--- src/rtl/snitch_ssr_tcdm_cut.sv ---
// Registered cut between an SSR TCDM master port and the cluster interconnect.
// A two-entry spill register breaks the q_ready path. An optional response
// register cuts the p-channel. An outstanding counter bounds in-flight
// requests and reports when the port is quiet enough to reconfigure the SSR.

package snitch_ssr_tcdm_cut_pkg;

  // Default TCDM request/response layout (32-bit address, 64-bit data)
  typedef struct packed {
    logic [31:0] addr;
    logic        write;
    logic [3:0]  amo;
    logic [63:0] data;
    logic [7:0]  strb;
    logic [0:0]  user;
  } tcdm_req_chan_t;

  typedef struct packed {
    tcdm_req_chan_t q;
    logic           q_valid;
  } tcdm_req_t;

  typedef struct packed {
    logic [63:0] data;
  } tcdm_rsp_chan_t;

  typedef struct packed {
    tcdm_rsp_chan_t p;
    logic           p_valid;
    logic           q_ready;
  } tcdm_rsp_t;

endpackage

module snitch_ssr_tcdm_cut #(
  parameter int unsigned AddrWidth      = 32,
  parameter int unsigned DataWidth      = 64,
  parameter type         tcdm_req_t     = snitch_ssr_tcdm_cut_pkg::tcdm_req_t,
  parameter type         tcdm_rsp_t     = snitch_ssr_tcdm_cut_pkg::tcdm_rsp_t,
  parameter bit          RspCut         = 1'b1,
  parameter int unsigned MaxOutstanding = 8,
  localparam int unsigned CntWidth      = $clog2(MaxOutstanding + 1)
) (
  input  logic                clk_i,
  input  logic                rst_i,
  input  tcdm_req_t           slv_req_i,
  output tcdm_rsp_t           slv_rsp_o,
  output tcdm_req_t           mst_req_o,
  input  tcdm_rsp_t           mst_rsp_i,
  output logic                idle_o,
  output logic [CntWidth-1:0] outstanding_o
);

  // Spill register state: A is the output stage, B the skid entry.
  // The stored q_valid bit is ignored; the valid flags live separately.
  logic      a_valid_reg, a_valid_next;
  logic      b_valid_reg, b_valid_next;
  tcdm_req_t a_data_reg, a_data_next;
  tcdm_req_t b_data_reg, b_data_next;

  logic [CntWidth-1:0] cnt_reg, cnt_next;
  logic                cnt_full;
  logic                slv_hs;
  logic                issue;
  logic                rsp_evt;

  // Response-path results, produced by the RspCut generate branch
  tcdm_rsp_t rsp_payload;
  logic      rsp_p_valid;
  logic      rsp_pending;

  // cnt_full comes straight from the counter register: a response freeing a
  // slot only enables issue in the following cycle.
  assign cnt_full = (cnt_reg == CntWidth'(MaxOutstanding));
  assign slv_hs   = slv_req_i.q_valid & ~b_valid_reg;
  assign issue    = a_valid_reg & ~cnt_full & mst_rsp_i.q_ready;
  // A response with nothing outstanding is dropped (e.g. late after reset)
  assign rsp_evt  = mst_rsp_i.p_valid & (cnt_reg != '0);

  // Spill register next state: fill A when it is free, otherwise skid into B
  always_comb begin
    a_valid_next = a_valid_reg;
    b_valid_next = b_valid_reg;
    a_data_next  = a_data_reg;
    b_data_next  = b_data_reg;
    if (!a_valid_reg || issue) begin
      if (b_valid_reg) begin
        // B is older than anything the slave can offer (q_ready is low)
        a_valid_next = 1'b1;
        a_data_next  = b_data_reg;
        b_valid_next = 1'b0;
      end else begin
        a_valid_next = slv_hs;
        if (slv_hs) a_data_next = slv_req_i;
      end
    end else if (slv_hs) begin
      b_valid_next = 1'b1;
      b_data_next  = slv_req_i;
    end
  end

  // Spill register valid flags
  always_ff @(posedge clk_i or posedge rst_i) begin
    if (rst_i) begin
      a_valid_reg <= 1'b0;
      b_valid_reg <= 1'b0;
    end else begin
      a_valid_reg <= a_valid_next;
      b_valid_reg <= b_valid_next;
    end
  end

  // Spill register payloads, deliberately without reset
  always_ff @(posedge clk_i) begin
    a_data_reg <= a_data_next;
    b_data_reg <= b_data_next;
  end

  // Outstanding counter next state; simultaneous issue and response cancel
  always_comb begin
    cnt_next = cnt_reg;
    if (issue && !rsp_evt) begin
      cnt_next = cnt_reg + CntWidth'(1);
    end else if (!issue && rsp_evt) begin
      cnt_next = cnt_reg - CntWidth'(1);
    end
  end

  // Outstanding counter register
  always_ff @(posedge clk_i or posedge rst_i) begin
    if (rst_i) begin
      cnt_reg <= '0;
    end else begin
      cnt_reg <= cnt_next;
    end
  end

  if (RspCut) begin : g_rsp_cut
    logic      rsp_valid_reg;
    tcdm_rsp_t rsp_data_reg;

    // Response valid is registered every cycle
    always_ff @(posedge clk_i or posedge rst_i) begin
      if (rst_i) begin
        rsp_valid_reg <= 1'b0;
      end else begin
        rsp_valid_reg <= rsp_evt;
      end
    end

    // Response data only loads on a valid response
    always_ff @(posedge clk_i) begin
      if (rsp_evt) rsp_data_reg <= mst_rsp_i;
    end

    assign rsp_payload = rsp_data_reg;
    assign rsp_p_valid = rsp_valid_reg;
    assign rsp_pending = rsp_valid_reg;
  end else begin : g_rsp_pass
    assign rsp_payload = mst_rsp_i;
    assign rsp_p_valid = rsp_evt;
    assign rsp_pending = 1'b0;
  end

  // Downstream request: A payload, valid gated by the in-flight limit
  always_comb begin
    mst_req_o         = a_data_reg;
    mst_req_o.q_valid = a_valid_reg & ~cnt_full;
  end

  // Upstream response: q_ready depends on register state only
  always_comb begin
    slv_rsp_o         = rsp_payload;
    slv_rsp_o.p_valid = rsp_p_valid;
    slv_rsp_o.q_ready = ~b_valid_reg;
  end

  assign idle_o        = ~a_valid_reg & ~b_valid_reg & (cnt_reg == '0) & ~rsp_pending;
  assign outstanding_o = cnt_reg;

`ifndef SYNTHESIS
  // Short window after reset in which stray responses are tolerated
  logic [2:0] quiet_reg;

  // Count down the post-reset tolerance window
  always_ff @(posedge clk_i or posedge rst_i) begin
    if (rst_i) begin
      quiet_reg <= 3'd4;
    end else if (quiet_reg != 3'd0) begin
      quiet_reg <= quiet_reg - 3'd1;
    end
  end

  a_params : assert property (@(posedge clk_i)
    (AddrWidth > 0) && (DataWidth > 0) && (MaxOutstanding >= 1) && (MaxOutstanding <= 255));

  a_rsp_without_req : assert property (@(posedge clk_i) disable iff (rst_i)
    !(mst_rsp_i.p_valid && (cnt_reg == '0) && (quiet_reg == 3'd0)))
    else $error("response received with no outstanding request");
`endif

endmodule

--- config.mk ---
export PLATFORM = asap7
export DESIGN_NAME = snitch_ssr_tcdm_cut
export DESIGN_NICKNAME = d
export VERILOG_FILES = /design/src/rtl/snitch_ssr_tcdm_cut.sv
export SDC_FILE = /design/constraint.sdc
export NUM_CORES = 1
export LEC_CHECK = 0
export BUFFER_PORTS_ARGS = -buffer_cell BUFx2_ASAP7_75t_R
export CORE_UTILIZATION = 58
export CORNER = BC
export DETAILED_ROUTE_END_ITERATION = 6
export GPL_TIMING_DRIVEN = 0
export PLACE_DENSITY = 0.95
export SETUP_SLACK_MARGIN = 20.0
export SYNTH_ARGS = -nofsm -noshare
export SYNTH_HDL_FRONTEND = slang
export SYNTH_SLANG_ARGS = --single-unit
--- constraint.sdc ---
# times in ps, capacitances in fF
create_clock -name clk_i -period 740 [get_ports clk_i]
set_input_delay 37 -clock clk_i [delete_from_list [all_inputs] [get_ports clk_i]]
set_output_delay 37 -clock clk_i [all_outputs]
set_load 5 [all_outputs]
# After elaboration in Yosys (flattened, before gate mapping)
# Index checks and enable logic that the tools add are counted.
# totals
reg_bits	292
in_bits	179
word_cells	53
# op_classes
n_mux	7
n_eq_ne	1
bitwise_logic	12
reduce_logical	13
addsub	2
# ops
cell	count
$mux W111	2
$mux W4	2
$and A1 B1 Y1	7
$reduce_bool A2 Y1	3
$not A1 Y1	5
$add A4 B1 Y4 const B	1
$eq A4 B4 Y1 const B	1
$logic_not A4 Y1	1
$reduce_and A2 Y1	2
$reduce_bool A4 Y1	1
$sub A4 B1 Y4 const B	1
$logic_not A1 Y1	3
$mux W1	3
$logic_and A1 B1 Y1	2
$logic_or A1 B1 Y1	1

# Logic depth before layout (Yosys ltp)
# Gate-level depths: netlist of run 1.
# logic_depth
depth_word	8
ltp_mapped	10

# Least setup slack after synthesis of run 1
# Ideal clock, no wire load.
# synth_timing
kind	reg2reg
startpoint	reg cnt_reg[1] (netlist: outstanding_o[1])
endpoint	reg cnt_reg[2] (netlist: outstanding_o[2])
t_arrival_ps	247.6
setup_time_ps	14.7
path_stages_with_launch	10
setup_slack_ps	477.6
path_cell_list	DFFASRHQNx1 -> NAND3x2 -> OA21x2 -> BUFx2 -> BUFx2 -> OR4x1 -> FAx1 -> OR3x1 -> OA33x2 -> XNOR2x2
# synth_via
elab_chain_cells	7
# synth_rtl
element	line_no	source
start, declared	61	logic [CntWidth-1:0] cnt_reg, cnt_next;
start signal, assigned	134	cnt_reg <= cnt_next;
$eq A4 B4 Y1	74	assign cnt_full = (cnt_reg == CntWidth'(MaxOutstanding));
$not A1 Y1	76	assign issue = a_valid_reg & ~cnt_full & mst_rsp_i.q_ready;
$and A1 B1 Y1 (2 in a row)	76	
$logic_not A1 Y1	124	end else if (!issue && rsp_evt) begin
$logic_and A1 B1 Y1	124	
$reduce_bool A2 Y1 (no line)	-	
# Parallel ways exist; a longest one is shown, timed or not. The select of a mux whose other input is x is not followed.
# A chain may end at the register's enable or synchronous reset.

# Worst setup path in the final report of run 1
# Same ends and word-level chain as after synthesis.

==> out/summary.txt, run 1 <==
SYNTHESIS
-----------------------------------------------------------------------------------
Proportion of netlist area held by the largest area contributor               46.1%
Cell type contributing the most total cell area after synthesis        DFFHQNx1_ASAP7_75t_R
Distinct cell type count of the synthesized netlist                              28
Number of synthesized register bits                                             291
Area share of fa/ha/maj cells after synthesis                                0.114%
Synth warn                                                                        1
Summed instance area of the synthesized netlist                             180 µm²
Cells after Synth                                                             1,387
Post-synthesis area per instance                                          0.130 µm²
Largest family of logic cells by synthesized area                      compound AO/OA/AOI/OAI gates
Top post-synthesis cells by area                                       DFFHQNx1_ASAP7_75t_R (46%), OA21x2_ASAP7_75t_R (12%), NOR2x1_ASAP7_75t_R (8.7%)
Xor/xnor share of the synthesized area                                       0.268%
Simple-gate area share of the yosys netlist                                   19.7%
Compound-Gate Fraction of Synth Area                                          22.5%
Sequential-to-total area share from yosys stat                                47.6%

PLACE
-----------------------------------------------------------------------------------
Placed Cells incl. Taps                                                       1,881
Buffers on Ports                                                                360
Last weighted congestion value of the routability-driven placer               0.606
Placement-stage worst setup slack                                            465 ps
Detailed Place HPWL                                                         3.04 mm

CLOCKING
-----------------------------------------------------------------------------------
TritonCTS clock tree                                                           done
Number of gates resized after cts                                                 0
Source-to-sink clock delay at the later pin of the worst-skew pair            70 ps
Post-CTS setup buffers                                                            0
H-tree depth                                                                      2
# clock sinks                                                                   291
Clock tree buffer depth                                                           3
Number of buffers inserted during clock tree synthesis                           34
Buffer cell driving the clock tree root                                BUFx4_ASAP7_75t_R
Reg clk slew, reported paths                                                  13 ps

POWER AND IR DROP
-----------------------------------------------------------------------------------
Clock network fraction of total power                                         19.6%
Maximum vdd drop                                                          0.00240 V
Switching power share of the total                                            34.5%
PnR Total Power                                                             2420 µW
Power density of the placed cells                                       9910 nW/µm²
Comb power frac                                                               38.6%
Lkg Pwr                                                                    0.148 µW
Internal power                                                              1580 µW
P_sw                                                                         834 µW
Register share of total power                                                 41.8%

TIMING
-----------------------------------------------------------------------------------
# setup viols final                                                               0
Final hold violation count                                                        0
Final setup slack of the worst path                                          455 ps
Total count of max-transition violations in the final report                      0
Measured slew at the worst slew-check pin                                   53.7 ps
Setup repair after global routing missed its margin                           false
Layout Skew                                                                 5.84 ps
Setup TNS                                                                      0 ps
Worst slew margin relative to its limit                                       83.2%
Share of the cycle needed by the critical path after routing                  38.6%
Clock period minus worst slack                                               285 ps
Fmax                                                                       3500 MHz

SETUP PATH
-----------------------------------------------------------------------------------
Critical Path AT                                                             343 ps
Cell repeated most along the worst path                                BUFx2_ASAP7_75t_R
Category of the most critical setup path                               flip-flop to flip-flop
Slowest stage delay, CP                                                       61 ps
Kind of end point of the critical path                                    flip-flop
Startpoint of the worst-slack reg-to-reg timing path                   outstanding_o[1]$_DFFE_PP0P_
WP data required                                                             798 ps
Critical Path Source Type                                                 flip-flop
Register-to-register setup slack                                             455 ps
Crit-path max FO                                                                 10
Family with the most delay on the worst path                           simple AND/OR/NAND/NOR gates
Slowest-stage cell, CP                                                 DFFASRHQNx1_ASAP7_75t_R
Reg2Reg Capture Point                                                  outstanding_o[2]$_DFFE_PP0P_
Cell-by-cell listing of the critical path                              NAND3x2 > OA21x2 > BUFx2 > BUFx2 > OR4x1 > FAx1 > OR3x1 > OA33x2 > XNOR2x2
FF-to-FF path depth                                                               9
Number of buffer and inverter stages on the critical path                         2

FLOORPLAN
-----------------------------------------------------------------------------------
DIE AREA                                                                    384 µm²
# IOs                                                                           361
Cell row count                                                                   64
Die span in y                                                               19.6 µm
Placeable Area                                                              303 µm²
Effective utilization at floorplan                                            59.3%
Die W                                                                       19.6 µm

GLOBAL ROUTING
-----------------------------------------------------------------------------------
Global-route wire length before repair                                      7.91 mm
Number of global-route vias before repair                                    14,900
Combined global-route utilization of all metal layers                         15.9%
Largest net degree at the start of global routing                                13
Congestion Overflow GR                                                            0

ROUTE
-----------------------------------------------------------------------------------
Vias after detailed routing                                                  15,500
Detailed-routing iteration count for the pre-antenna-repair pass                  4
Initial DRC Count                                                               205
Number of nets with antenna violations after detailed routing                     0
Via/cell ratio                                                                 6.76
Remaining DRCs                                                                    0
Detailed Route WL                                                           5.14 mm
Routed wirelength normalized by instance count                              2.24 µm

CELLS AND AREA
-----------------------------------------------------------------------------------
Diodes inserted                                                                   0
Most common cell after layout, fill and taps aside                     BUFx2_ASAP7_75t_R
Footprint of the flip-flops and latches                                    85.5 µm²
FILL cells                                                                    1,052
Fin nets                                                                      2,326
Footprint of the multi-input gates                                         76.5 µm²
Most frequent cells in the layout                                      BUFx2_ASAP7_75t_R (774), DFFHQNx1_ASAP7_75t_R (284), OA21x2_ASAP7_75t_R (209)
Share of post-route cells with drive strength above 1                         58.6%
Count of placed standard cells in the final layout, fillers left out          2,295
Area growth from synthesis to final layout                                    35.8%

FLOW RUN
-----------------------------------------------------------------------------------
Max-capacitance violation count                                                   0

OUTCOME
-----------------------------------------------------------------------------------
Run status                                                                completed

MIN PATH
-----------------------------------------------------------------------------------
Hold Crit Class                                                        input pin to async pin

worst register-to-register path, stage delays in order (launching register included):
cell and delay, ps:
DFFASRHQNx1_ASAP7_75t_R 61, NAND3x2_ASAP7_75t_R 29, OA21x2_ASAP7_75t_R 21, BUFx2_ASAP7_75t_R 19
BUFx2_ASAP7_75t_R 29, OR4x1_ASAP7_75t_R 21, FAx1_ASAP7_75t_R 20, OR3x1_ASAP7_75t_R 25
OA33x2_ASAP7_75t_R 27, XNOR2x2_ASAP7_75t_R 21
worst max-delay path by stage:
stage	from	end	slack, ps	depth (start not counted)
detailed placement	outstanding_o[1]$_DFFE_PP0P_	outstanding_o[2]$_DFFE_PP0P_	465	9
CTS	outstanding_o[1]$_DFFE_PP0P_	outstanding_o[2]$_DFFE_PP0P_	464	9
finish	outstanding_o[1]$_DFFE_PP0P_	outstanding_o[2]$_DFFE_PP0P_	455	9
global route	outstanding_o[1]$_DFFE_PP0P_	outstanding_o[2]$_DFFE_PP0P_	450	9
global placement	outstanding_o[1]$_DFFE_PP0P_	outstanding_o[2]$_DFFE_PP0P_	468	9
floorplan	outstanding_o[1]$_DFFE_PP0P_	outstanding_o[2]$_DFFE_PP0P_	478	9
cell families after synthesis:
group	Yosys count
other	1
adder cells (fa/ha/maj)	1
AND/OR/NAND/NOR	401
AO/OA/AOI/OAI	402
XOR/XNOR	3
flip-flops	291
buffers and inverters	288
power by group through the flow:
stage | registers (µW) | logic, µW | clock network (µW)
after global placement | 1010 | 858 | 0
after detailed placement | 1020 | 867 | 0
after CTS | 1000 | 913 | 469
after floorplan | 1010 | 671 | 0
after global routing | 1020 | 962 | 490
final | 1010 | 934 | 474
per-stage QoR:
stage	hold WS, ps	utilization (%)	area [µm²]
after floorplan	34.4	-	180
after global placement	35.3	69.2	210
after detailed placement	35.5	69.2	210
after CTS	1.01	80.4	244
after global routing	0.529	80.4	244
final	3.32	80.4	244
synthesized netlist by cell type (all sizes together):
cell type / instances
NOR2: 178
BUF: 90
NAND2: 101
OR4: 1
AO21: 176
OA21: 209
DFFHQN: 284
OAI21: 2
DFFASRHQN: 7
NAND3: 1
OR2: 97
OA211: 1
OR3: 2
AND3: 16
FA: 1
OA33: 1
TIEHI: 1
XNOR2: 3
OR5: 1
AND4: 2
AND2: 2
OAI22: 13
INV: 198
routing by layer:
layer	vias to the layer above	wire [µm]	global-route usage, %
M3	1431	2540	33.6
M5	6	190	3.57
M1	5846	-	-
M6	0	0	0
M7	-	0	0
M2	8017	1610	32.5
M4	219	806	7.54
repair_timing:
action / in CTS / in global routing
hold endpoints to repair: 185 / 2
hold buffers: 355 / 2
setup endpoints to repair: 0 / 0
layout make-up:
type	count	share of cell area, %
Tie cell	7	0.126
Tap cell	128	1.53
Multi-Input combinational cell	807	31.4
Timing Repair Buffer	717	21.4
Inverter	198	3.56
Buffer	90	3.68
Clock buffer	56	3.25
Sequential cell	291	35.0
Clock inverter	1	0.0299
(Power assumes the default switching activity.)
==> run 2, diff against run 1 <==
- ABC_AREA: unset -> 1
- CORE_UTILIZATION: 58 -> 50
- PLACE_DENSITY: 0.95 -> 0.89
- clock period: 740 -> 250 ps (I/O delays scaled with it)
==> run 2 against run 1 <==
Compared with the run above:
- critical path depth unchanged
- first-iteration DRC count up 15%
- worst hold slack worse by 0.52 ps
- worst setup slack worse by 440 ps
- routed wire length up 36%
- synthesized area up 9.1%
- global-route usage down 3.0 points
- clock-buffer cell count up 3
- non-clock buffer count up 527
- final area up 24%
- final cell count up 24%
==> out/summary.txt, run 2 <==
ROUTE
---------------------------------------------------------------------------------
Vias after detailed routing                                                19,000
Detailed-routing iteration count for the pre-antenna-repair pass                4
Detailed Route WL                                                         7.02 mm
Detailed-routing wirelength on M2                                         2.03 mm
Via/cell ratio                                                               6.66
M3 wirelength from detailed routing                                       3.72 mm
Number of nets with antenna violations after detailed routing                   0
Routed length on M4                                                        919 µm
Routed wirelength normalized by instance count                            2.47 µm
Initial DRC Count                                                             236
Remaining DRCs                                                                  0

SYNTHESIS
---------------------------------------------------------------------------------
Distinct cell type count of the synthesized netlist                            23
Summed instance area of the synthesized netlist                           196 µm²
Sequential-to-total area share from yosys stat                              43.6%
Number of synthesized register bits                                           291
Proportion of netlist area held by the largest area contributor             42.2%
Commonest cells in the synthesized netlist                           DFFHQNx1_ASAP7_75t_R (284), INVx1_ASAP7_75t_R (185), AO21x1_ASAP7_75t_R (174)
Cell with the most instances after synthesis                         DFFHQNx1_ASAP7_75t_R
Prevailing post-synth register cell                                  DFFHQNx1_ASAP7_75t_R
Synth warn                                                                      1
Cell type contributing the most total cell area after synthesis      DFFHQNx1_ASAP7_75t_R
FFs w/ async S/R, synth                                                     2.41%
Post-synthesis area per instance                                        0.141 µm²
Cells after Synth                                                           1,389
Top post-synthesis cells by area                                     DFFHQNx1_ASAP7_75t_R (42%), AO21x1_ASAP7_75t_R (7.8%), NOR2x2_ASAP7_75t_R (7.0%)

GLOBAL ROUTING
---------------------------------------------------------------------------------
Number of global-route vias before repair                                  15,400
Largest net degree at the start of global routing                              13
Peak-usage layer in the global routing report                                  M3
Congestion Overflow GR                                                          0
Combined global-route utilization of all metal layers                       12.9%
M3 Track Usage GR                                                           27.7%
M2 track utilization from global routing                                    25.3%
Global-route wire length before repair                                    7.90 mm
GR Layer Usage M4                                                           5.66%

CELLS AND AREA
---------------------------------------------------------------------------------
Diodes inserted                                                                 0
Most common cell after layout, fill and taps aside                   BUFx2_ASAP7_75t_R
Share of post-route cells with drive strength above 1                       61.2%
Core utilization of the finished layout                                     77.5%
Footprint of the multi-input gates                                       90.1 µm²
Most frequent cells in the layout                                    BUFx2_ASAP7_75t_R (1,281), DFFHQNx1_ASAP7_75t_R (284), INVx1_ASAP7_75t_R (185)
Area growth from synthesis to final layout                                  53.9%
Fin nets                                                                    2,858
Footprint of the flip-flops and latches                                  85.5 µm²
FILL cells                                                                  1,129
Final cell area excluding filler cells                                    302 µm²

MIN PATH
---------------------------------------------------------------------------------
Hold Crit Class                                                      input pin to flip-flop

TIMING
---------------------------------------------------------------------------------
Setup repair after global routing missed its margin                          true
Clock period minus worst slack                                             240 ps
Total count of max-transition violations in the final report                    0
Setup TNS                                                                    0 ps
Fmax                                                                     4160 MHz
# setup viols final                                                             0
Worst slew margin relative to its limit                                     84.0%
Share of the cycle needed by the critical path after routing                96.2%
Post-Route Hold Slack                                                     2.79 ps
Layout Skew                                                               5.24 ps
Measured slew at the worst slew-check pin                                 51.1 ps
Final hold violation count                                                      0

SETUP PATH
---------------------------------------------------------------------------------
Crit-path max FO                                                               10
Critical Path AT                                                           301 ps
Critical Path Source Type                                               flip-flop
Kind of end point of the critical path                                  flip-flop
WP data required                                                           311 ps
Category of the most critical setup path                             flip-flop to flip-flop

CLOCKING
---------------------------------------------------------------------------------
Reg clk slew, reported paths                                                13 ps
Buffer cell driving the clock tree root                              BUFx4_ASAP7_75t_R
Clock tree buffer depth                                                         3
H-tree depth                                                                    2
# clock sinks                                                                 291
TritonCTS clock tree                                                         done
Number of buffers inserted during clock tree synthesis                         35
Source-to-sink clock delay at the later pin of the worst-skew pair          73 ps

PLACE
---------------------------------------------------------------------------------
Placed instance area                                                      227 µm²
Buffers on Ports                                                              360
Detailed Place HPWL                                                       3.21 mm
Last weighted congestion value of the routability-driven placer             0.603

OUTCOME
---------------------------------------------------------------------------------
Run status                                                              completed

FLOORPLAN
---------------------------------------------------------------------------------
# IOs                                                                         361
Placeable Area                                                            390 µm²
Die span in y                                                             21.8 µm
DIE AREA                                                                  475 µm²
Effective utilization at floorplan                                          50.3%
Cell row count                                                                 73
Die W                                                                     21.8 µm

FLOW RUN
---------------------------------------------------------------------------------
Max-capacitance violation count                                                 0

POWER AND IR DROP
---------------------------------------------------------------------------------
Lkg Pwr                                                                  0.180 µW
PnR Total Power                                                         10,900 µW
Power density of the placed cells                                    36,100 nW/µm²
Maximum vdd drop                                                         0.0103 V

run 2: timing repair:
item | 4_1_cts | 5_1_grt
endpoints found under the hold margin | 297 | 289
hold buffers | 395 | 475
pin swaps | 1 | 4
endpoints found under the setup margin | 2 | 193
gates cloned | 0 | 5
setup buffers | 8 | 3
resized for setup | 8 | 16
run 2: report_power, final:
part / internal (µW) / switching, µW
clock: 919 / 670
sequential: 3290 / 732
combinational: 2190 / 3080
total: 6400 / 4480
run 2: path summary, 6_finish.rpt:
check / startpoint / cells after the start / to / slack [ps]
worst max-delay path: outstanding_o[2]$_DFFE_PP0P_ / 9 / outstanding_o[2]$_DFFE_PP0P_ / 10
worst min-delay path: mst_rsp_i[59] / 6 / slv_rsp_o[59]$_DFFE_PP_ / 3
worst max register to register: outstanding_o[2]$_DFFE_PP0P_ / 9 / outstanding_o[2]$_DFFE_PP0P_ / 10
worst min register to register: mst_req_o[83]$_DFFE_PP_ / 1 / mst_req_o[83]$_DFFE_PP_ / 35
max in group asynchronous: rst_i / 8 / a_valid_reg$_DFFE_PP0P_ / 216
min in group asynchronous: rst_i / 8 / outstanding_o[0]$_DFFE_PP0P_ / 19
run 2: kinds of logic (layout without fill, tap and decap cells):
| group | Yosys count | after routing | synth area share [%] |
|---|---|---|---|
| other cells | 1 | 7 | 0.0223 |
| buf+inv | 274 | 1580 | 10.5 |
| simple gates | 417 | 417 | 24.2 |
| compound gates | 401 | 401 | 21.3 |
| flops | 291 | 291 | 43.6 |
| fa+ha+maj | 1 | 1 | 0.104 |
| xor+xnor | 4 | 4 | 0.327 |
run 2: layer usage:
metal / share of wire (%) / vias to the layer above
M1: - / 6888
M2: 29 / 9873
M3: 53 / 1809
M4: 13 / 384
M5: 5.0 / 2
M6: 0 / 2
M7: 0.014 / -
run 2: cell type report:
| cell class | instances | share of cell area, % |
|---|---|---|
| flip-flops and latches | 291 | 28.3 |
| tie cells | 7 | 0.101 |
| inverters | 186 | 2.71 |
| multi-input cells | 823 | 29.9 |
| plain buffers | 88 | 4.22 |
| repair buffers | 1246 | 30.3 |
| well taps | 146 | 1.41 |
| clock buffers | 59 | 3.02 |
| clock inverters | 1 | 0.0242 |
run 2: stage by stage:
stage / setup WS [ps] / instances
3_3_place_gp: 15.9 / 1901
2_1_floorplan: 29.2 / 1395
4_1_cts: 17.4 / 2364
6_report: 9.61 / 2847
5_1_grt: 7.61 / 2847
3_5_place_dp: 13.4 / 1901
run 2: critical path, cell delays in order, from the launching register on:
cell and delay [ps]:
DFFASRHQNx1_ASAP7_75t_R 54, NAND2x1_ASAP7_75t_R 18, OAI21x1_ASAP7_75t_R 21, BUFx6f_ASAP7_75t_R 23
NAND2x1_ASAP7_75t_R 14, FAx1_ASAP7_75t_R 24, INVx1_ASAP7_75t_R 18, OAI21x1_ASAP7_75t_R 13
NAND2x1_ASAP7_75t_R 10, XOR2x2_ASAP7_75t_R 27
==> run 3, diff against run 2 <==
- BUFFER_PORTS_ARGS: -buffer_cell BUFx2_ASAP7_75t_R -> unset
- CORE_UTILIZATION: 50 -> 57
- DONT_BUFFER_PORTS: unset -> 1
- GPL_TIMING_DRIVEN: 0 -> unset
- PLACE_DENSITY: 0.89 -> 0.88
==> run 3 against run 2 <==
Compared with the run above:
- the run now ends with negative hold slack unresolved
- worst setup slack worse by 6.2 ps
- sequential power barely moved
- first-iteration DRC count is 28% higher
- global-route usage is 1.3 points lower
- register-to-register slack lost 6 ps
- non-clock buffer count decreased by 575
- critical path depth did not move
- final area down 15%
- die area down 11%
- critical path type unchanged
- critical endpoint is now mst_req_o[73]$_DFFE_PP_
- largest cell class is now multi-input gates
- highest routed layer is now M6
==> out/summary.txt, run 3 (same netlist as run 2, synthesis figures left out) <==
SETUP PATH
---------------------------------------------------------------------------------
Cell repeated most along the worst path                              NOR2x2_ASAP7_75t_R
Critical Path Source Type                                               flip-flop
Slowest-stage cell, CP                                               DFFASRHQNx1_ASAP7_75t_R
Slowest stage delay, CP                                                     53 ps
WP data required                                                           314 ps
Cell-by-cell listing of the critical path                            INVx4 > NAND2x2 > OAI21x1 > NOR2x2 > NOR2x2 > NOR2x2 > BUFx4 > NAND2x1 > OAI21x1
Family with the most delay on the worst path                         simple AND/OR/NAND/NOR gates
Crit-path max FO                                                               26
Kind of end point of the critical path                                  flip-flop
Category of the most critical setup path                             flip-flop to flip-flop
Number of buffer and inverter stages on the critical path                       2
Critical Path AT                                                           310 ps

PLACE
---------------------------------------------------------------------------------
Last weighted congestion value of the routability-driven placer             0.592
Detailed Place HPWL                                                       2.66 mm
Buffers on Ports                                                                0
Placement-stage worst setup slack                                         8.14 ps
Placed instance area                                                      194 µm²

ROUTE
---------------------------------------------------------------------------------
Detailed-routing wirelength on M2                                         1.56 mm
Detailed Route WL                                                         5.34 mm
Initial DRC Count                                                             303
Detailed-routing iteration count for the pre-antenna-repair pass                4
M3 wirelength from detailed routing                                       2.75 mm
Vias after detailed routing                                                15,500
Routed wirelength normalized by instance count                            2.36 µm
Via/cell ratio                                                               6.85
Routed length on M4                                                        803 µm
Number of nets with antenna violations after detailed routing                   0
Remaining DRCs                                                                  0

TIMING
---------------------------------------------------------------------------------
Fmax                                                                     4050 MHz
Clock period minus worst slack                                             247 ps
Share of the cycle needed by the critical path after routing                98.7%
Post-Route Hold Slack                                                    -23.6 ps
Setup TNS                                                                    0 ps
Total count of max-transition violations in the final report                    0
Layout Skew                                                               5.05 ps
Measured slew at the worst slew-check pin                                  109 ps
# setup viols final                                                             0
Final setup slack of the worst path                                       3.37 ps
Setup repair after global routing missed its margin                          true
Final hold violation count                                                    148
Worst slew margin relative to its limit                                     65.9%

FLOORPLAN
---------------------------------------------------------------------------------
Effective utilization at floorplan                                          57.8%
Cell row count                                                                 68
Die span in y                                                             20.5 µm
Die W                                                                     20.5 µm
# IOs                                                                         361
DIE AREA                                                                  422 µm²
Placeable Area                                                            339 µm²

CELLS AND AREA
---------------------------------------------------------------------------------
Fin nets                                                                    2,282
Diodes inserted                                                                 0
Share of post-route cells with drive strength above 1                       50.7%
FILL cells                                                                  1,007
Final cell area excluding filler cells                                    255 µm²
Core utilization of the finished layout                                     75.3%
Most common cell after layout, fill and taps aside                   BUFx2_ASAP7_75t_R
Footprint of the multi-input gates                                       90.1 µm²
Area growth from synthesis to final layout                                  30.2%
Footprint of the flip-flops and latches                                  85.5 µm²
Most frequent cells in the layout                                    BUFx2_ASAP7_75t_R (700), DFFHQNx1_ASAP7_75t_R (284), INVx1_ASAP7_75t_R (185)

GLOBAL ROUTING
---------------------------------------------------------------------------------
Global-route wire length before repair                                    6.48 mm
Congestion Overflow GR                                                          0
Number of global-route vias before repair                                  12,700
Largest net degree at the start of global routing                              49
Combined global-route utilization of all metal layers                       11.6%

CLOCKING
---------------------------------------------------------------------------------
Source-to-sink clock delay at the later pin of the worst-skew pair          70 ps
TritonCTS clock tree                                                         done
Reg clk slew, reported paths                                                13 ps
Number of buffers inserted during clock tree synthesis                         34
# clock sinks                                                                 291
Buffer cell driving the clock tree root                              BUFx4_ASAP7_75t_R
Clock tree buffer depth                                                         3
H-tree depth                                                                    2

MIN PATH
---------------------------------------------------------------------------------
Hold Crit Class                                                      input pin to flip-flop

OUTCOME
---------------------------------------------------------------------------------
Violated checks                                                      negative hold slack
Run status                                                           complete, but fails checks

FLOW RUN
---------------------------------------------------------------------------------
Max-capacitance violation count                                                 0

POWER AND IR DROP
---------------------------------------------------------------------------------
Maximum vdd drop                                                         0.0110 V
Power density of the placed cells                                    39,100 nW/µm²
Lkg Pwr                                                                  0.149 µW

[run 3: cell count changes in the layout (fill, tap and decap cells not counted), moves of 2 or more]
cell	previous run	this run
BUFx10_ASAP7_75t_R	1	3
BUFx12_ASAP7_75t_R	6	4
BUFx12f_ASAP7_75t_R	31	2
BUFx2_ASAP7_75t_R	1281	700
BUFx3_ASAP7_75t_R	24	42
BUFx4f_ASAP7_75t_R	6	14
BUFx6f_ASAP7_75t_R	7	15
[run 3: timing repair]
item / 4_1_cts / 5_1_grt
pin swaps: 2 / 3
setup endpoints to repair: 116 / 110
hold endpoints to repair: 298 / 259
setup buffers: 4 / 8
hold buffers: 313 / 378
resized for setup: 9 / 10
[run 3: through the flow]
| stage | std cells | total power (µW) |
|---|---|---|
| after floorplan | 1395 | 7540 |
| after global placement | 1499 | 7580 |
| after detailed placement | 1499 | 7660 |
| after CTS | 1876 | 9460 |
| after global routing | 2262 | 10200 |
| final | 2262 | 9990 |
[run 3: area by class of cell]
type	instances	area share (%)
tap	136	1.55
multi-input combinational	823	35.3
clock buffer	60	3.60
inverter	186	3.20
timing repair buffer	759	22.7
sequential	291	33.5
tie	7	0.120
[run 3: path summary, 6_finish.rpt]
check                      cells past startpoint  slack, ps                            to                    startpoint
max                                            9          3       mst_req_o[73]$_DFFE_PP_  outstanding_o[3]$_DFFE_PP0P_
min                                            4        -24       mst_req_o[74]$_DFFE_PP_                 slv_req_i[74]
max reg2reg                                    9          3       mst_req_o[73]$_DFFE_PP_  outstanding_o[3]$_DFFE_PP0P_
min reg2reg                                    1         35       mst_req_o[82]$_DFFE_PP_       mst_req_o[82]$_DFFE_PP_
max in group asynchronous                      8        209  outstanding_o[2]$_DFFE_PP0P_                         rst_i
min in group asynchronous                      8         24  outstanding_o[0]$_DFFE_PP0P_                         rst_i
[run 3: worst register-to-register path: stages (launching register included)]
cell,delay [ps]
DFFASRHQNx1_ASAP7_75t_R,53
INVx4_ASAP7_75t_R,17
NAND2x2_ASAP7_75t_R,11
OAI21x1_ASAP7_75t_R,14
NOR2x2_ASAP7_75t_R,16
NOR2x2_ASAP7_75t_R,16
NOR2x2_ASAP7_75t_R,14
BUFx4_ASAP7_75t_R,31
NAND2x1_ASAP7_75t_R,57
OAI21x1_ASAP7_75t_R,12
[run 3: power by group]
| part | internal, µW | switching (µW) |
|---|---|---|
| Sequential | 3290 | 722 |
| Clock | 913 | 644 |
| Combinational | 1640 | 2780 |
[run 3: metal layers]
layer / part of all wire [%] / vias up / GRT usage, %
M4: 15 / 261 / 5.91
M3: 51 / 1566 / 24.0
M5: 4.3 / 2 / 2.91
M7: 0 / - / 0
M2: 29 / 7922 / 23.6
M1: - / 5738 / -
M6: 0.075 / 0 / 0
